--- src/rtl/alu_seq_pkg.sv ---
// alu_seq_pkg: opcodes, instruction field positions, SREG bits and
// sequencer state encoding shared by the ALU sequencer files.
package alu_seq_pkg;

    localparam logic [3:0] OP_NOP = 4'b0000;
    localparam logic [3:0] OP_ADD = 4'b0001;
    localparam logic [3:0] OP_SUB = 4'b0010;
    localparam logic [3:0] OP_ADC = 4'b0011;
    localparam logic [3:0] OP_SBC = 4'b0100;
    localparam logic [3:0] OP_CMP = 4'b0101;
    localparam logic [3:0] OP_OR  = 4'b0110;
    localparam logic [3:0] OP_AND = 4'b0111;
    localparam logic [3:0] OP_LDI = 4'b1000;

    localparam int OPC_HI = 15;
    localparam int OPC_LO = 12;
    localparam int RD_HI  = 11;
    localparam int RD_LO  = 9;
    localparam int RA_HI  = 8;
    localparam int RA_LO  = 6;
    localparam int RB_HI  = 5;
    localparam int RB_LO  = 3;
    localparam int IMM_HI = 7;
    localparam int IMM_LO = 0;

    localparam int SREG_Z = 0;
    localparam int SREG_C = 1;
    localparam int SREG_N = 2;
    localparam int SREG_V = 3;

    localparam int REG_COUNT = 8;

    typedef enum logic [1:0] {
        IDLE,
        ISSUE,
        SETTLE,
        COMMIT
    } seq_state_t;

    function automatic logic op_is_alu(input logic [3:0] op);
        return (op >= OP_ADD) && (op <= OP_AND);
    endfunction

endpackage

--- src/rtl/alu_seq_regfile.sv ---
// alu_seq_regfile: 8x8 register file, two registered-address read ports,
// one debug read port, one write port. ALU_SEQ_R0_ZERO_EN hardwires R0.
module alu_seq_regfile
    import alu_seq_pkg::*;
(
    input  logic       clk,
    input  logic       reset_n,
    input  logic       addr_load,
    input  logic [2:0] sel_a,
    input  logic [2:0] sel_b,
    output logic [7:0] rd_a,
    output logic [7:0] rd_b,
    input  logic       we,
    input  logic [2:0] waddr,
    input  logic [7:0] wdata,
    input  logic [2:0] dbg_addr,
    output logic [7:0] dbg_data
);

    logic [7:0] regs [REG_COUNT];
    logic [2:0] sel_a_q;
    logic [2:0] sel_b_q;
    logic       write_ok;

`ifdef ALU_SEQ_R0_ZERO_EN
    assign write_ok = we && (waddr != 3'd0);
`else
    assign write_ok = we;
`endif

    // Read addresses captured when an instruction is accepted
    always_ff @(posedge clk) begin
        if (!reset_n) begin
            sel_a_q <= 3'd0;
            sel_b_q <= 3'd0;
        end else if (addr_load) begin
            sel_a_q <= sel_a;
            sel_b_q <= sel_b;
        end
    end

    // Register storage: synchronous clear and single write port
    always_ff @(posedge clk) begin
        if (!reset_n) begin
            for (int i = 0; i < REG_COUNT; i++) begin
                regs[i] <= 8'h00;
            end
        end else if (write_ok) begin
            regs[waddr] <= wdata;
        end
    end

    // Combinational reads; R0 forced to zero when hardwired
    always_comb begin
        rd_a     = regs[sel_a_q];
        rd_b     = regs[sel_b_q];
        dbg_data = regs[dbg_addr];
`ifdef ALU_SEQ_R0_ZERO_EN
        if (sel_a_q == 3'd0) rd_a = 8'h00;
        if (sel_b_q == 3'd0) rd_b = 8'h00;
        if (dbg_addr == 3'd0) dbg_data = 8'h00;
`endif
    end

endmodule

--- src/rtl/alu_sequencer.sv ---
// alu_sequencer: four-state instruction front end driving the 8-bit ALU.
// Optional feature macro: ALU_SEQ_R0_ZERO_EN (R0 hardwired to zero).
module alu_sequencer
    import alu_seq_pkg::*;
(
    input  logic        clk,
    input  logic        reset_n,
    input  logic        instr_valid,
    input  logic [15:0] instr_data,
    output logic        instr_ready,
    output logic [3:0]  alu_fsel,
    output logic [7:0]  alu_op_a,
    output logic [7:0]  alu_op_b,
    input  logic [7:0]  alu_result,
    input  logic [3:0]  alu_sreg,
    output logic        wb_valid,
    output logic [2:0]  wb_addr,
    output logic [7:0]  wb_data,
    output logic [3:0]  flags,
    input  logic [2:0]  dbg_addr,
    output logic [7:0]  dbg_data
);

    seq_state_t state;
    seq_state_t state_nx;

    logic [3:0] op_q;
    logic [2:0] rd_q;
    logic [7:0] imm_q;
    logic       accept;
    logic       is_alu;
    logic       writes;
    logic       rf_we;
    logic [7:0] wr_data;
    logic [7:0] ra_data;
    logic [7:0] rb_data;

    assign accept = instr_valid & instr_ready;
    assign rf_we  = (state == COMMIT) & writes;

    alu_seq_regfile u_regfile (
        .clk       (clk),
        .reset_n   (reset_n),
        .addr_load (accept),
        .sel_a     (instr_data[RA_HI:RA_LO]),
        .sel_b     (instr_data[RB_HI:RB_LO]),
        .rd_a      (ra_data),
        .rd_b      (rb_data),
        .we        (rf_we),
        .waddr     (rd_q),
        .wdata     (wr_data),
        .dbg_addr  (dbg_addr),
        .dbg_data  (dbg_data)
    );

    // State register
    always_ff @(posedge clk) begin
        if (!reset_n) state <= IDLE;
        else          state <= state_nx;
    end

    // Next state and handshake; every opcode walks all four states
    always_comb begin
        state_nx    = state;
        instr_ready = 1'b0;
        unique case (state)
            IDLE: begin
                instr_ready = 1'b1;
                if (instr_valid) state_nx = ISSUE;
            end
            ISSUE:   state_nx = SETTLE;
            SETTLE:  state_nx = COMMIT;
            COMMIT:  state_nx = IDLE;
            default: state_nx = IDLE;
        endcase
    end

    // Opcode decode: ALU issue, register write and write-back source
    always_comb begin
        is_alu  = 1'b0;
        writes  = 1'b0;
        wr_data = alu_result;
        unique case (1'b1)
            op_is_alu(op_q): begin
                is_alu = 1'b1;
                writes = (op_q != OP_CMP);
            end
            (op_q == OP_LDI): begin
                writes  = 1'b1;
                wr_data = imm_q;
            end
            default: ;
        endcase
    end

    // Latch the instruction fields on the accepting edge
    always_ff @(posedge clk) begin
        if (!reset_n) begin
            op_q  <= OP_NOP;
            rd_q  <= 3'd0;
            imm_q <= 8'h00;
        end else if (accept) begin
            op_q  <= instr_data[OPC_HI:OPC_LO];
            rd_q  <= instr_data[RD_HI:RD_LO];
            imm_q <= instr_data[IMM_HI:IMM_LO];
        end
    end

    // ALU inputs: loaded in ISSUE for ALU ops, otherwise held so carry chains survive
    always_ff @(posedge clk) begin
        if (!reset_n) begin
            alu_fsel <= 4'b0000;
            alu_op_a <= 8'h00;
            alu_op_b <= 8'h00;
        end else if ((state == ISSUE) && is_alu) begin
            alu_fsel <= op_q;
            alu_op_a <= ra_data;
            alu_op_b <= rb_data;
        end
    end

    // Commit: capture flags and emit the one-cycle write-back pulse
    always_ff @(posedge clk) begin
        if (!reset_n) begin
            flags    <= 4'h0;
            wb_valid <= 1'b0;
            wb_addr  <= 3'd0;
            wb_data  <= 8'h00;
        end else begin
            wb_valid <= 1'b0;
            if (state == COMMIT) begin
                if (is_alu) flags <= alu_sreg;
                if (writes) begin
                    wb_valid <= 1'b1;
                    wb_addr  <= rd_q;
                    wb_data  <= wr_data;
                end
            end
        end
    end

endmodule
--- config.mk ---
export PLATFORM = asap7
export DESIGN_NAME = alu_sequencer
export DESIGN_NICKNAME = d
export VERILOG_FILES = /design/src/rtl/alu_seq_pkg.sv /design/src/rtl/alu_seq_regfile.sv /design/src/rtl/alu_sequencer.sv
export SDC_FILE = /design/constraint.sdc
export NUM_CORES = 1
export LEC_CHECK = 0
export BUFFER_PORTS_ARGS = -buffer_cell BUFx2_ASAP7_75t_R
export CAP_MARGIN = 20
export CORE_AREA = 1 1 14 14.2
export CORNER = TC
export DETAILED_ROUTE_END_ITERATION = 10
export DIE_AREA = 0 0 15 15.2
export GPL_ROUTABILITY_DRIVEN = 0
export GPL_TIMING_DRIVEN = 1
export HOLD_SLACK_MARGIN = 8.0
export PLACE_DENSITY = 0.82
export SETUP_SLACK_MARGIN = 2.0
export SLEW_MARGIN = 10
export SYNTH_ARGS = -nofsm -noshare
export SYNTH_HDL_FRONTEND = slang
export SYNTH_HIERARCHICAL = 1
export SYNTH_MINIMUM_KEEP_SIZE = 0
export SYNTH_SLANG_ARGS = --single-unit
--- constraint.sdc ---
# times in ps, capacitances in fF
create_clock -name clk -period 410 [get_ports clk]
set_input_delay 61.5 -clock clk [delete_from_list [all_inputs] [get_ports clk]]
set_output_delay 61.5 -clock clk [all_outputs]
set_load 2 [all_outputs]
Yosys cells after proc, flatten, opt, wreduce, memory -nomap -nowiden
Memories as Yosys holds them, arrays and structs flattened. A register that Yosys moved wholly into a read port is not among the register bits.
Index checks and enable logic that the tools add are counted.
{"block": "totals", "reg_bits": 43, "mem_bits_ro": 0, "latchBits": 0, "memories": 1, "elab_cells": 45, "input_bits": 34, "ram_bits": 64}
{"name": "u_regfile.regs", "words": 8, "word_bits": 8, "read_ports": 3, "rd_clocked_by_memory_dff": 2, "wr": 8, "line_no": "alu_seq_regfile.sv:20", "rtl": "logic [7:0] regs [REG_COUNT];"}
{"block": "op_classes", "muxes": 14, "multipliers": 0, "magnitude_cmp": 2, "shifts": 0, "reduce_logical": 9, "n_div": 0, "add_sub_neg": 0, "bitwise": 2, "n_eq_ne": 6}
{"op": "two-way mux 8 bit", "n": 2}
{"op": "two-way mux 1 bit", "n": 8}
{"op": "case mux 2 bit (4 select lines)", "n": 1}
{"op": "OR reduction 8 bit", "n": 1}
{"op": "AND reduction 2 bit", "n": 3}
{"op": "equality test 2 bit, second input constant", "n": 2}
{"op": "equality test 4 bit, second input constant", "n": 1}
{"op": ">= comparator 4 x 1 -> 1 bit, second input constant", "n": 1}
{"op": "less-or-equal comparator 4 x 3 -> 1 bit, second input constant", "n": 1}
{"op": "inequality test 4 x 3 -> 1 bit, second input constant", "n": 1}
{"op": "two-way mux 3 bit", "n": 1}
{"op": "bitwise AND 1 bit", "n": 2}
{"op": "equality test 2 x 1 -> 1 bit, second input constant", "n": 1}
{"op": "logical AND 1 bit", "n": 2}
{"op": "logical NOT 1 bit", "n": 2}
{"op": "logical NOT 2 bit", "n": 1}
{"op": "two-way mux 2 bit", "n": 1}
{"op": "inequality test 2 bit, second input constant", "n": 1}
{"op": "case mux 1 bit (2 select lines)", "n": 1}

Logic depth before layout (Yosys ltp)
{"block": "depth", "word_depth": 9, "ltp_mapped": 9, "mapped_depth_nobuf": 8}

Cells and area by module
The synthesis kept the hierarchy.
{"mod": "alu_seq_regfile", "area_each_um2": 67.418, "cells_per_inst": 569, "instances": 1}
{"mod": "alu_sequencer", "area_each_um2": 32.411, "cells_per_inst": 255, "instances": 1}

Least setup slack after synthesis
No wires, ideal clock.
{"block": "synth_timing", "path_type": "register -> register", "from": "register op_q[0]", "to": "memory u_regfile.regs[3][0]", "setup_time_ps": 20.1, "setup_slack_ps": 79.8, "arrival_time_ps": 310.1, "required_time_ps": 389.9, "path_stages_with_launch": 9, "path_buffers": 1, "path_cell_list": "DFFHQNx1 -> AND3x2 -> NAND2x2 -> OA211x2 -> NOR2x1 -> BUFx3 -> AND3x1 -> AND3x1 -> AO21x1"}
{"item": "from (decl)", "line_no": "alu_sequencer.sv:27", "rtl": "logic [3:0] op_q;"}
{"item": "from (signal assigned)", "line_no": "alu_sequencer.sv:103", "rtl": "op_q <= instr_data[OPC_HI:OPC_LO];"}
{"item": "to (decl)", "line_no": "alu_seq_regfile.sv:20"}

==> metrics.cfg <==
[critical_path]
critPathKind = flip-flop to flip-flop
reg2regPathDepth = 8
start_kind = flip-flop
endpoint_kind = flip-flop
crit_fanout = 11
worstPathRequired_ps = 480
arrival_ps = 436

[sta]
finalHoldViolations = 0
clock_skew_ps = 5.520
drv_slew = 0
setup_tns_ps = 0
setup_violations = 0
rsz0062_at_grt = false
worst_slew_pin_slew_ps = 169.7
finalCritPeriodShare = 0.8947
holdWs_ps = 25.29
maxSlewHeadroom = 0.4698
finalCriticalPeriod_ps = 366.8
fmax_mhz = 2726

[outcome]
status = completed

[global_routing]
grt_overflow = 0
grt_pass1_wl_mm = 3.540
grt_max_degree = 114
grt_use_total = 0.1249
use_m3 = 0.2516
grt_busiest_layer = M2
grt_pass1_vias = 6885
m2_usage = 0.2770
use_m4 = 0.04328

[route]
dr.pass1.iters = 4
wl_per_cell_um = 2.340
viasPerCell = 7.985
vias = 8033
drt_first_iter_violations = 233
routed_wl_mm = 2.354
ant_nets = 0
drc = 0

[synth]
postSynthCellCount = 824
synth_top_area_frac = 0.3768
synth-compound-area-share = 0.2595
synth_comb_area_leader = compound AO/OA/AOI/OAI gates
yosys_warnings = 33
synthArstFlopShare = 0
syn-num-nets = 858
synth_area_leaders = DFFHQNx1, OA211x2, NAND2x1
yosysTopAreaCell = DFFHQNx1
synth-xor-area-share = 0.001607
ys_seq_area_frac = 0.3768
synth_common_cells = OA211x2, DFFHQNx1, NAND2x1
synth_ff_type = DFFHQNx1
synth_area_um2 = 99.83
synth-simple-area-share = 0.2503
yosysMostFrequentCell = OA211x2
yosys.cell_types.count = 23
ys_ff_latch = 129
synthAdderAreaFrac = 0
avgSynthCellArea_um2 = 0.1212

[layout]
drive_above_1_share = 0.3714
instances_no_fill = 1006
finish.instance_area_um2 = 110.6
syn2layout_area_growth_pct = 10.81
diodes = 0
final_nets = 931
n_fill_cell = 872

[clock_tree]
cts_tree = built
cts_resized = 0
postCtsHoldBufs = 12
clock_latency_ps = 85
cts-root-buf = BUFx4
clockBufferDepth = 2
cts.sinks = 129
clk_pin_slew_ps = 16
htreeDepth = 4
postCtsSetupBuffers = 0
numCtsBuffers = 17

[floorplanning]
dieHeight_um = 15.20
die_area_um2 = 228.0
ios = 79
initial_utilization = 0.5944
design.core.area_um2 = 168.0
die_x_um = 15
rows = 48

[flow_run]
max_cap_violations = 0

[hold_path]
holdPathStages = 3
hold_path_class = primary input to flip-flop

[placement]
dp.cells = 954
place_area_um2 = 103.5
place.port_buffers = 78
hpwl_mm = 1.523

[pwr]
p_leak_nw = 110.1
vdd_drop_max_mv = 3.647
cellPowerDensity_mw_per_mm2 = 9022

registers in the layout, summed over array words and instances, names as in the netlist, named ones only:
name	cells
alu_fsel	4
alu_op_a	8
alu_op_b	8
flags	4
imm_q	8
op_q	4
rd_q	3
state	2
u_regfile/regs	64
u_regfile/sel_a_q	3
u_regfile/sel_b_q	3
wb_addr	3
wb_data	8
wb_valid	1
cells in the final DEF (no fill, tap or decap), types with 4 or more instances in the layout:
master      n
OA211x2   153
NAND2x1   128
DFFHQNx1  127
INVx1     123
BUFx2      98
AND3x1     79
AO21x1     63
OR4x1      26
AO21x2     24
BUFx10     17
OR3x1      15
AND2x2     11
NOR2x1     10
INVx5       4
INVx6       4
BUFx3       4
BUFx6f      4
per-stage QoR:
step           total power [mW]    util  setup slack [ps]
6_report                 0.9980  0.6586             43.19
5_1_grt                   1.020  0.6586             35.25
4_1_cts                  0.9954  0.6551             49.37
3_5_place_dp             0.5828  0.6162             50.51
3_3_place_gp             0.5819  0.6162             57.02
2_1_floorplan            0.5646       -             79.78
layout make-up:
cell class / count / area [um^2] / share of cell area
Timing Repair Buffer: 106 / 8.077 / 0.07302
Inverter: 123 / 5.380 / 0.04864
Sequential cell: 129 / 37.65 / 0.3403
Tap cell: 96 / 2.799 / 0.02531
Multi-Input combinational cell: 520 / 51.06 / 0.4616
Clock inverter: 11 / 1.094 / 0.009885
Clock buffer: 21 / 4.564 / 0.04125
path summary, 6_finish.rpt:
check	start	end	slack, ps
hold / removal	instr_data[14]	op_q[2]	25
setup / recovery	op_q[1]	u_regfile/regs[4][0]	43
hold reg to reg	alu_fsel[3]	alu_fsel[3]	60
setup reg to reg	op_q[1]	u_regfile/regs[4][0]	43
worst max-delay path, stage by stage, from the launching register on:
cell and delay (ps):
DFFHQNx1 58, AND3x2 51, NAND2x2 24, OA211x2 49, NOR2x1 29, NAND2x2 21
NOR2x1 21, AND3x1 57, AO21x2 35
power by group:
group          switching (mW)  internal (mW)  total (mW)
registers             0.00926          0.398       0.407
clock network           0.173          0.249       0.422
logic                  0.0973         0.0717       0.169
total                   0.279          0.719       0.998
cell families (layout without fill, tap and decap cells):
kind of cell              after synthesis  count (layout)
xor gates and xnor gates                1               1
and+or+nand+nor                       278             278
DFF                                   129             129
buffers and inverters                 175             261
AOI/OAI and AO/OA                     241             241
layer usage:
metal	vias up	routed length, um
M1	3002	-
M2	4225	782
M3	723	1141
M4	81	357
M5	2	71
M6	0	0
M7	-	0
No activity file was read; power rests on OpenSTA's default activity.
